**config.mk**
```make
export PLATFORM = asap7
export DESIGN_NAME = car_timer
export DESIGN_NICKNAME = d
export VERILOG_FILES = /design/src/rtl/elevator_car_model_car_timer.sv
export SDC_FILE = /design/constraint.sdc
export NUM_CORES = 1
export LEC_CHECK = 0
export BUFFER_PORTS_ARGS = -buffer_cell BUFx2_ASAP7_75t_R
export CAP_MARGIN = 20
export CORE_AREA = 0.8 0.8 4.9 5.1
export CORNER = TC
export DETAILED_ROUTE_END_ITERATION = 8
export DIE_AREA = 0 0 5.7 5.9
export GPL_TIMING_DRIVEN = 0
export PLACE_DENSITY_LB_ADDON = 0.25
export SETUP_SLACK_MARGIN = 20.0
export SYNTH_ARGS = -nofsm -noshare
export SYNTH_HDL_FRONTEND = slang
export SYNTH_SLANG_ARGS = --single-unit
```
**constraint.sdc**
```tcl
# times in ps, capacitances in fF
create_clock -name clk -period 346 [get_ports clk]
set_clock_uncertainty 20 [all_clocks]
set_input_delay 51.9 -clock clk [delete_from_list [all_inputs] [get_ports clk]]
set_output_delay 51.9 -clock clk [all_outputs]
set_load 3 [all_outputs]
```
**src/rtl/elevator_car_model_car_timer.sv**
```systemverilog
// Loadable down-counter that holds at zero; done flags a zero count.
module car_timer #(
  parameter int unsigned W = 4
) (
  input  logic         clk,
  input  logic         rst,
  input  logic         load,
  input  logic [W-1:0] load_val,
  input  logic         en,
  output logic         done
);

  logic [W-1:0] count;

  always_ff @(posedge clk) begin
    if (rst) begin
      count <= '0;
    end else if (load) begin
      count <= load_val;
    end else if (en && (count != '0)) begin
      count <= count - 1'b1;
    end
  end

  assign done = (count == '0);

endmodule

```
**asap7_excerpts/config.mk**
```make
# Excerpt of asap7/config.mk
# A value set with ?= is a default, which the design's own settings replace.
export DONT_USE_CELLS          = *x1p*_ASAP7* *xp*_ASAP7*
export DONT_USE_CELLS          += SDF* ICG*
export PLACE_DENSITY ?= 0.60
export MIN_ROUTING_LAYER       ?= M2
export MIN_CLK_ROUTING_LAYER   ?= M4
export MAX_ROUTING_LAYER       ?= M7
```
**asap7_excerpts/tech.lef**
```lef
# Excerpt of asap7/lef/asap7_tech_1x_201209.lef
LAYER M2
  TYPE ROUTING ;
  DIRECTION HORIZONTAL ;
  WIDTH 0.018 ;
  PITCH 0.045 0.036 ;
END M2
LAYER M3
  TYPE ROUTING ;
  DIRECTION VERTICAL ;
  PITCH 0.036 ;
  WIDTH 0.018 ;
END M3
LAYER M4
  TYPE ROUTING ;
  DIRECTION HORIZONTAL ;
  PITCH 0.048 ;
  WIDTH 0.024 ;
END M4
LAYER M5
  TYPE ROUTING ;
  DIRECTION VERTICAL ;
  PITCH 0.048 ;
  WIDTH 0.024 ;
END M5
LAYER M6
  TYPE ROUTING ;
  DIRECTION HORIZONTAL ;
  PITCH 0.064 ;
  WIDTH 0.032 ;
END M6
LAYER M7
  TYPE ROUTING ;
  DIRECTION VERTICAL ;
  PITCH 0.064 ;
  WIDTH 0.032 ;
  TYPE ROUTING ;
  DIRECTION VERTICAL ;
END M7
# Excerpt of asap7/lef/asap7sc7p5t_28_R_1x_220121a.lef
SITE asap7sc7p5t
  CLASS CORE ;
  SIZE 0.054 BY 0.270 ;
END asap7sc7p5t
```
**asap7_excerpts/setRC.tcl**
```tcl
# Excerpt of asap7/setRC.tcl
# kohm/um and fF/um, for estimates until the routed wires are extracted.
set_layer_rc -layer M2 -resistance 4.62311E-02 -capacitance 1.84542E-01
set_layer_rc -layer M3 -resistance 3.63251E-02 -capacitance 1.53955E-01
set_layer_rc -layer M4 -resistance 2.03083E-02 -capacitance 1.89434E-01
set_layer_rc -layer M5 -resistance 1.93005E-02 -capacitance 1.71593E-01
set_layer_rc -layer M6 -resistance 1.18619E-02 -capacitance 1.76146E-01
set_layer_rc -layer M7 -resistance 1.25311E-02 -capacitance 1.47030E-01
set_wire_rc -signal -resistance 3.23151E-02 -capacitance 1.73323E-01
set_wire_rc -clock -resistance 5.13971E-02 -capacitance 1.44549E-01
```
**asap7_excerpts/cells.lib**
```liberty
/* An excerpt, not the whole library; the values are those that the flow read. Cells: for some kinds
   of gate, the type with the most instances after synthesis of the first run. Some cells of the
   worst setup path after synthesis of the first run are included. Some of that path's arcs have
   their delay table, with only the index points near the path's slews and loads. Units and nominal
   conditions, the same in each file, are given once. Everything else is left out. */
/* asap7/lib/NLDM/asap7sc7p5t_INVBUF_RVT_TT_nldm_220122.lib.gz */
library (asap7sc7p5t_INVBUF_RVT_TT_nldm_211120) {
  delay_model : table_lookup;
  capacitive_load_unit (1,ff);
  leakage_power_unit : "1pW";
  time_unit : "1ps";
  voltage_unit : "1V";
  input_threshold_pct_fall : 50;
  input_threshold_pct_rise : 50;
  nom_temperature : 25;
  nom_voltage : 0.7;
  output_threshold_pct_fall : 50;
  output_threshold_pct_rise : 50;
  slew_lower_threshold_pct_fall : 10;
  slew_lower_threshold_pct_rise : 10;
  slew_upper_threshold_pct_fall : 90;
  slew_upper_threshold_pct_rise : 90;
  operating_conditions (PVT_0P7V_25C) {
    process : 1;
    temperature : 25;
    voltage : 0.7;
  }
  cell (INVx1_ASAP7_75t_R) {
    area : 0.04374;
    leakage_power () {
      value : 51.1588;
    }
    pin (Y) {
      direction : output;
      function : "!A";
    }
    pin (A) {
      direction : input;
      capacitance : 0.619928;
    }
  }
}
/* asap7/lib/NLDM/asap7sc7p5t_OA_RVT_TT_nldm_211120.lib.gz */
library (asap7sc7p5t_OA_RVT_TT_nldm_211120) {
  lu_table_template (delay_template_7x7_x1) {
    variable_1 : input_net_transition;
    variable_2 : total_output_net_capacitance;
  }
  cell (OA21x2_ASAP7_75t_R) {
    area : 0.10206;
    leakage_power () {
      value : 177.822;
    }
    pin (Y) {
      direction : output;
      function : "(A1 * B) + (A2 * B)";
    }
    pin (A1) {
      direction : input;
      capacitance : 0.554684;
    }
    pin (A2) {
      direction : input;
      capacitance : 0.584891;
    }
    pin (B) {
      direction : input;
      capacitance : 0.572654;
    }
  }
  cell (OA31x2_ASAP7_75t_R) {
    area : 0.2187;
    pin (Y) {
      direction : output;
      function : "(A1 * B1) + (A2 * B1) + (A3 * B1)";
      timing () {
        related_pin : "A2";
        timing_sense : positive_unate;
        timing_type : combinational;
        cell_rise (delay_template_7x7_x1) {
          index_1 ("10, 20");
          index_2 ("1.44, 2.88, 5.76");
          values ( \
            "27.3955, 31.3509, 38.0123", \
            "30.4807, 34.4155, 41.0801" \
          );
        }
      }
    }
    pin (A1) {
      direction : input;
      capacitance : 0.881756;
    }
    pin (A2) {
      direction : input;
      capacitance : 0.886317;
    }
    pin (A3) {
      direction : input;
      capacitance : 1.06364;
    }
    pin (B1) {
      direction : input;
      capacitance : 0.5018;
    }
  }
}
/* asap7/lib/NLDM/asap7sc7p5t_SEQ_RVT_TT_nldm_220123.lib */
library (asap7sc7p5t_SEQ_RVT_TT_nldm_220123) {
  lu_table_template (delay_template_7x7) {
    variable_1 : input_net_transition;
    variable_2 : total_output_net_capacitance;
  }
  cell (DFFHQNx1_ASAP7_75t_R) {
    area : 0.2916;
    leakage_power () {
      value : 229.737;
    }
    pin (QN) {
      direction : output;
      function : "IQN";
      timing () {
        related_pin : "CLK";
        timing_sense : non_unate;
        timing_type : rising_edge;
        cell_rise (delay_template_7x7) {
          index_1 ("5, 10");
          index_2 ("2.88, 5.76");
          values ( \
            "59.6949, 73.0025", \
            "61.4278, 74.7336" \
          );
        }
      }
    }
    pin (CLK) {
      direction : input;
      capacitance : 0.474736;
    }
    pin (D) {
      direction : input;
      capacitance : 0.558822;
    }
    ff (IQN,IQNN) {
      clocked_on : "CLK";
      next_state : "!D";
    }
  }
}
/* asap7/lib/NLDM/asap7sc7p5t_SIMPLE_RVT_TT_nldm_211120.lib.gz */
library (asap7sc7p5t_SIMPLE_RVT_TT_nldm_211120) {
  lu_table_template (delay_template_7x7_x1) {
    variable_1 : input_net_transition;
    variable_2 : total_output_net_capacitance;
  }
  cell (AND3x1_ASAP7_75t_R) {
    area : 0.08748;
    leakage_power () {
      value : 100.76;
    }
    pin (Y) {
      direction : output;
      function : "(A * B * C)";
      timing () {
        related_pin : "C";
        timing_sense : positive_unate;
        timing_type : combinational;
        cell_rise (delay_template_7x7_x1) {
          index_1 ("5, 10, 20");
          index_2 ("0.72, 1.44");
          values ( \
            "23.3016, 27.0503", \
            "24.2844, 28.0267", \
            "26.0358, 29.7683" \
          );
        }
      }
    }
    pin (A) {
      direction : input;
      capacitance : 0.589755;
    }
    pin (B) {
      direction : input;
      capacitance : 0.553015;
    }
    pin (C) {
      direction : input;
      capacitance : 0.55229;
    }
  }
  cell (AND3x4_ASAP7_75t_R) {
    area : 0.20412;
    pin (Y) {
      direction : output;
      function : "(A * B * C)";
      timing () {
        related_pin : "B";
        timing_sense : positive_unate;
        timing_type : combinational;
        cell_rise (delay_template_7x7_x1) {
          index_1 ("40, 80, 160");
          index_2 ("2.88, 5.76");
          values ( \
            "35.4894, 39.7182", \
            "42.2205, 46.5761", \
            "51.0958, 55.6631" \
          );
        }
      }
    }
    pin (A) {
      direction : input;
      capacitance : 0.994911;
    }
    pin (B) {
      direction : input;
      capacitance : 0.952843;
    }
    pin (C) {
      direction : input;
      capacitance : 0.984791;
    }
  }
}
```
# Use of the excerpt's cells after synthesis of the first run
# cell n total_area_um2
set synth_cell_usage {}
lappend synth_cell_usage {DFFHQNx1 4 1.166}
lappend synth_cell_usage {AND3x1 4 0.350}
lappend synth_cell_usage {OA21x2 3 0.306}
lappend synth_cell_usage {INVx1 3 0.131}
lappend synth_cell_usage {OA31x2 1 0.219}
lappend synth_cell_usage {AND3x4 1 0.204}
lappend synth_cell_usage {{other types (9)} 10 1.021}
lappend synth_cell_usage {total 26 3.397}

# Worst setup path after synthesis of the first run, arc by arc
# No wires, ideal clock.
dict set report synth_launch {
  path_kind {register to register}
  launch_clk_at_ps 0.0
}
# cell pins edges input_transition_ps fanout load_fF cell_delay_ps t_out_ps
set synth_path_arcs {}
lappend synth_path_arcs {DFFHQNx1 CLK->QN rise->rise 0.0 5 3.68 61.6 61.6}
lappend synth_path_arcs {AND3x4 B->Y rise->rise 43.7 3 2.56 35.6 97.3}
lappend synth_path_arcs {AND3x1 C->Y rise->rise 14.3 1 0.87 25.8 123.1}
lappend synth_path_arcs {OA31x2 A2->Y rise->rise 14.9 1 0.56 26.5 149.6}
dict set report synth_capture {
  arrival_ps 149.6
  required_time_ps 306.2
  path_slack_ps 156.6
}

==> results of run 1 <==
[cell usage after synthesis (all sizes together)]
master / number / share of area [%]
AO21: 1 / 2.6
INV: 3 / 3.9
AND3: 5 / 16
NOR2: 1 / 2.6
NAND2: 2 / 5.2
OR2: 1 / 2.6
AND4: 1 / 3.4
AOI21: 1 / 3.4
OA211: 1 / 3.4
DFFHQN: 4 / 34
OA31: 1 / 6.4
AO32: 1 / 3.4
OA21: 3 / 9.0
OAI21: 1 / 3.4
[per-stage QoR]
| stage | utilization, % | hold slack, ps | instance area (sq um) | setup WS (ps) | power (uW) |
|---|---|---|---|---|---|
| after global placement | 29.6 | 60.0 | 4.86 | 139 | 25.9 |
| after CTS | 30.9 | 22.9 | 5.07 | 99.2 | 40.3 |
| after global routing | 30.9 | 21.6 | 5.07 | 94.0 | 41.9 |
| after detailed placement | 29.6 | 60.3 | 4.86 | 137 | 26.1 |
| after floorplan | - | 42.3 | 3.40 | 157 | 23.2 |
| final | 30.9 | 23.5 | 5.07 | 99.8 | 39.9 |
[layer usage]
layer | track usage (%) | routed length [microns] | up-vias
M1 | - | - | 117
M2 | 4.96 | 28 | 138
M3 | 5.62 | 31 | 14
M4 | 2.46 | 7 | 8
M5 | 2.37 | 3 | 0
M6 | 0 | 0 | 0
M7 | 0 | 0 | -
[cells by family after synthesis]
kind of cell           synth area share, %
buffers and inverters                 3.86
DFF                                   34.3
AOI/OAI and AO/OA                     31.8
and+or+nand+nor                       30.0
[area by class of cell]
| class | instances | area share (%) |
|---|---|---|
| Inverter | 3 | 2.59 |
| Clock buffer | 3 | 4.31 |
| Multi-Input combinational cell | 19 | 41.4 |
| Timing Repair Buffer | 8 | 11.5 |
| Sequential cell | 4 | 23.0 |
| Tap cell | 30 | 17.2 |
[worst max path at each step]
stage / from / end / slack [ps]
2_1_floorplan: count[1]$_SDFFE_PP0P_ / count[2]$_SDFFE_PP0P_ / 157
3_3_place_gp: count[1]$_SDFFE_PP0P_ / done / 139
3_5_place_dp: count[2]$_SDFFE_PP0P_ / done / 137
4_1_cts: count[2]$_SDFFE_PP0P_ / done / 99
5_1_grt: count[2]$_SDFFE_PP0P_ / done / 94
6_report: count[2]$_SDFFE_PP0P_ / done / 100
[power by group through the flow]
stage	sequential (uW)	combinational, uW	clock [uW]
after global routing	16.4	9.92	15.6
final	16.3	9.46	14.1
after detailed placement	16.6	9.52	0
after global placement	16.6	9.30	0
after CTS	16.3	9.55	14.4
after floorplan	16.4	6.77	0
[placed cells by master, fill, tap and decap left out]
cell      instances
OAI21x1           1
OA31x2            1
OA211x2           1
BUFx2            11
AND3x4            1
NOR2x1            1
OR2x2             1
AND4x2            1
AND3x1            4
AOI21x1           1
DFFHQNx1          4
INVx1             3
AO32x1            1
OA21x2            3
NAND2x1           2
AO21x1            1
[worst max-delay path, delay by kind of cell (launching register included)]
family	cells	cell delay, ps
flip-flops	1	69
AND/OR/NAND/NOR	1	45
buffers and inverters	1	26
==> flow_metrics.py, run 1 <==
metrics = {
    "clocking": {
        "htreeDepth": 1,
        "clk_pin_slew_ps": 10,
        "cts_root_buffer": "BUFx2",
        "cts_sinks": 4,
        "clk_latency_ps": 34,
        "post-cts-setup-buffers": 0,
        "cts-resized-gates": 0,
        "cts_made_buffers": 3,
        "clockBufferDepth": 2,
        "cts_tree": "built",
        "cts_hold_buffers": 0,
    },
    "yosys": {
        "synth_area_sq_um": 3.40,
        "yosysSeqAreaShare_pct": 34.3,
        "syn_nets": 34,
        "ys_warn_count": 1,
        "ys_types": 15,
        "syn_area_per_cell_sq_um": 0.131,
        "ys_ff_latch": 4,
        "synth_cells": 26,
    },
    "worst_setup_path": {
        "timing.rr.end": "count[2]$_SDFFE_PP0P_",
        "timing_worst_setup_path_type": "reg -> out",
        "reg2reg_from": "count[1]$_SDFFE_PP0P_",
        "cp_slowest_cell": "DFFHQNx1",
        "crit_chain": "AND4x2, BUFx2",
        "critPathRequiredTime_ps": 274,
        "crit_path_max_incr_delay_ps": 69,
        "cp.arrival_ps": 174,
        "cp_max_fo": 5,
        "start_kind": "register",
        "worstSetupEndpointType": "output pin",
        "r2r_slack_ps": 155,
        "worstRegToRegCells": 3,
    },
    "route": {
        "via_count": 277,
        "route.detailed.drc": 0,
        "drtIter0Drc": 6,
        "drtAntennaViolNets": 0,
        "firstDrtPassIters": 2,
        "post_drt_wl_per_cell_microns": 1.07,
        "viasPerCell": 4.13,
        "routed_wl_microns": 72,
    },
    "grt": {
        "grt_pass1_wl_microns": 119,
        "grt_max_degree": 7,
        "first_global_vias": 327,
        "overflow": 0,
        "track_usage_pct": 3.08,
    },
    "sta": {
        "period_needed_ps": 246,
        "slew_violations": 0,
        "min_period_over_period_pct": 71.1,
        "tightest_slew_ps": 52.7,
        "relSlewSlack_pct": 83.5,
        "fmax_mhz": 4060,
        "hold_viol": 0,
        "totalNegativeSetupSlack_ps": 0,
        "setup_violations": 0,
        "rsz0062_at_grt": "false",
    },
    "power": {
        "swShare_pct": 27.3,
        "p_comb_share_pct": 23.7,
        "clkPwrFrac_pct": 35.3,
        "leakage_uw": 0.00348,
        "power.switching_uw": 10.9,
        "max-vdd-ir-drop_uv": 1040,
        "intPower_uw": 29.0,
        "seqPwrFrac_pct": 41.0,
        "power_density_mw_per_mm2": 7860,
    },
    "cells_and_area": {
        "largest_reg_flops": 4,
        "nets": 47,
        "multiInputGateArea_sq_um": 2.10,
        "fillers": 96,
        "register_area_sq_um": 1.17,
        "reg.largest.list": "count (4)",
        "diodes": 0,
        "largest-register": "count",
        "syn2layout_area_growth_pct": 49.4,
        "finalNonFillerCells": 67,
        "drive_gt1_share_pct": 51.4,
    },
    "placed_design": {
        "portBuffers": 8,
        "post-dp-hpwl_microns": 58.9,
        "routabilityCongestion": 0.458,
        "place_inst": 64,
    },
    "die": {
        "coreArea_sq_um": 16.4,
        "dieArea_sq_um": 33.6,
        "rows": 15,
        "die_h_microns": 5.90,
        "io_pins": 9,
        "die_x_microns": 5.70,
        "initial_core_util_pct": 20.7,
    },
    "min_path": {
        "hold_class": "in -> reg",
        "whs_path_depth": 2,
        "min_from": "load_val[3]",
        "min_to": "count[3]$_SDFFE_PP0P_",
    },
    "job": {
        "drv_cap": 0,
    },
    "status": {
        "status": "complete, no violations",
    },
}
No activity file was read; power rests on OpenSTA's default activity.
==> run 2: changes to the inputs <==
Clock period 346 ps to 220 ps, I/O delays scaled along.
==> run 2 against run 1 <==
Sequential power is 50% higher; first-iteration DRC count is 67% lower; cell count grew 7.5%; worst setup slack worse by 82 ps; largest power group unchanged; core utilization rose by 3.1 points; count of clock-buffer cells in the layout unchanged; via count up 9.0%; die area stayed put; non-clock buffer count is 5 higher; critical path depth unchanged; total power rose by 70%.
==> flow_metrics.py, run 2 (same netlist as run 1, synthesis figures left out) <==
metrics = {
    "die": {
        "die_h_microns": 5.90,
        "rows": 15,
        "die_x_microns": 5.70,
        "coreArea_sq_um": 16.4,
        "initial_core_util_pct": 20.7,
        "dieArea_sq_um": 33.6,
        "io_pins": 9,
    },
    "worst_setup_path": {
        "crit_chain": "AND4x2, BUFx6f",
        "crit_path_max_incr_delay_ps": 53,
        "cp.arrival_ps": 149,
        "critPathRequiredTime_ps": 167,
        "cp_slowest_cell": "DFFHQNx1",
        "worstRegToRegCells": 4,
        "cp_max_fo": 2,
        "start_kind": "register",
        "worstSetupEndpointType": "output pin",
        "timing_worst_setup_path_type": "reg -> out",
    },
    "grt": {
        "grt_most_used_layer": "M3",
        "m3_usage_pct": 6.71,
        "track_usage_pct": 3.41,
        "grt_max_degree": 7,
        "overflow": 0,
        "globalRoutem4Util_pct": 2.34,
        "first_global_vias": 354,
        "grt.m2_usage_pct": 5.50,
        "grt_pass1_wl_microns": 133,
    },
    "min_path": {
        "hold_class": "in -> reg",
        "whs_path_depth": 2,
    },
    "power": {
        "power_density_mw_per_mm2": 12100,
        "max-vdd-ir-drop_uv": 2110,
        "leakage_uw": 0.00429,
    },
    "placed_design": {
        "place_inst": 64,
        "post-dp-hpwl_microns": 58.9,
        "portBuffers": 8,
        "dpl_cell_area_sq_um": 4.86,
        "routabilityCongestion": 0.458,
        "post-place-ws_ps": 26.0,
    },
    "route": {
        "drtIter0Drc": 2,
        "viasPerCell": 4.19,
        "post_drt_wl_per_cell_microns": 1.11,
        "via_count": 302,
        "m3_length_microns": 38,
        "routed_wl_microns": 80,
        "dr_wl_m4_microns": 7,
        "wl_m2_microns": 31,
        "route.detailed.drc": 0,
        "firstDrtPassIters": 2,
        "drtAntennaViolNets": 0,
    },
    "sta": {
        "setup_violations": 0,
        "hold_ws_ps": 4.38,
        "slew_violations": 0,
        "relSlewSlack_pct": 88.0,
        "min_period_over_period_pct": 91.8,
        "hold_viol": 0,
        "fmax_mhz": 4950,
        "tightest_slew_ps": 38.5,
        "period_needed_ps": 202,
        "rsz0062_at_grt": "true",
        "totalNegativeSetupSlack_ps": 0,
        "fin_ws_ps": 18.0,
    },
    "cells_and_area": {
        "largest_reg_flops": 4,
        "final_common_cell": "BUFx2",
        "final_area_sq_um": 5.58,
        "nets": 52,
        "fillers": 96,
        "register_area_sq_um": 1.17,
        "largest-register": "count",
        "finalNonFillerCells": 72,
        "syn2layout_area_growth_pct": 64.4,
        "diodes": 0,
        "multiInputGateArea_sq_um": 2.10,
        "reg.largest.list": "count (4)",
        "drive_gt1_share_pct": 57.1,
        "layout_common_cells": "BUFx2, BUFx3, AND3x1, DFFHQNx1",
    },
    "clocking": {
        "cts_sinks": 4,
        "clk_pin_slew_ps": 10,
        "clockBufferDepth": 2,
        "cts_made_buffers": 3,
        "clk_latency_ps": 34,
        "htreeDepth": 1,
        "cts_root_buffer": "BUFx2",
        "cts_tree": "built",
    },
    "status": {
        "status": "complete, no violations",
    },
    "job": {
        "drv_cap": 0,
    },
}
[run 2: changes by cell type in the layout (fill, tap and decap cells not counted), sizes merged]
cell,previous run,this run
BUF,11,16
[run 2: routing by layer]
metal  vias to the layer above  part of all wire, %
M7                           -                    0
M6                           0                    0
M5                           0                  3.8
M4                           6                  8.8
M3                          14                   48
M2                         155                   39
M1                         127                    -
[run 2: cell type report]
type	count	share of cell area [%]
inverters	3	2.35
multi-input cells	19	37.6
well taps	30	15.7
flip-flops and latches	4	20.9
repair buffers	13	19.6
clock buffers	3	3.92
[run 2: worst max-delay path: cells and delay by family, from the launching register on]
kind | cells | cell delay, ps
flops | 1 | 53
simple gates | 1 | 41
buf+inv | 1 | 20
[run 2: path summary, 6_finish.rpt]
path	startpoint	to	slack, ps
min reg2reg	count[2]$_SDFFE_PP0P_	count[3]$_SDFFE_PP0P_	68
max reg2reg	count[1]$_SDFFE_PP0P_	count[2]$_SDFFE_PP0P_	25
min	load_val[3]	count[3]$_SDFFE_PP0P_	4
max	count[1]$_SDFFE_PP0P_	done	18
[run 2: what timing repair did]
item / 4_1_cts / 5_1_grt
endpoints found under the hold margin: 0 / 0
pin swaps: 1 / 0
hold buffers: 0 / 0
resized for setup: 2 / 0
setup buffers: 5 / 0
endpoints found under the setup margin: 1 / 1
[run 2: per-stage QoR]
step	util, %	power [uW]
floorplan	-	36.5
global placement	29.6	40.7
detailed placement	29.6	41.1
CTS	34.0	68.0
global route	34.0	70.8
finish	34.0	67.6
[run 2: where the power goes]
| group | switching, uW | total [uW] | internal (uW) |
|---|---|---|---|
| Combinational | 8.93 | 21.0 | 12.0 |
| Clock | 8.52 | 22.2 | 13.7 |
| Sequential | 0.852 | 24.4 | 23.6 |
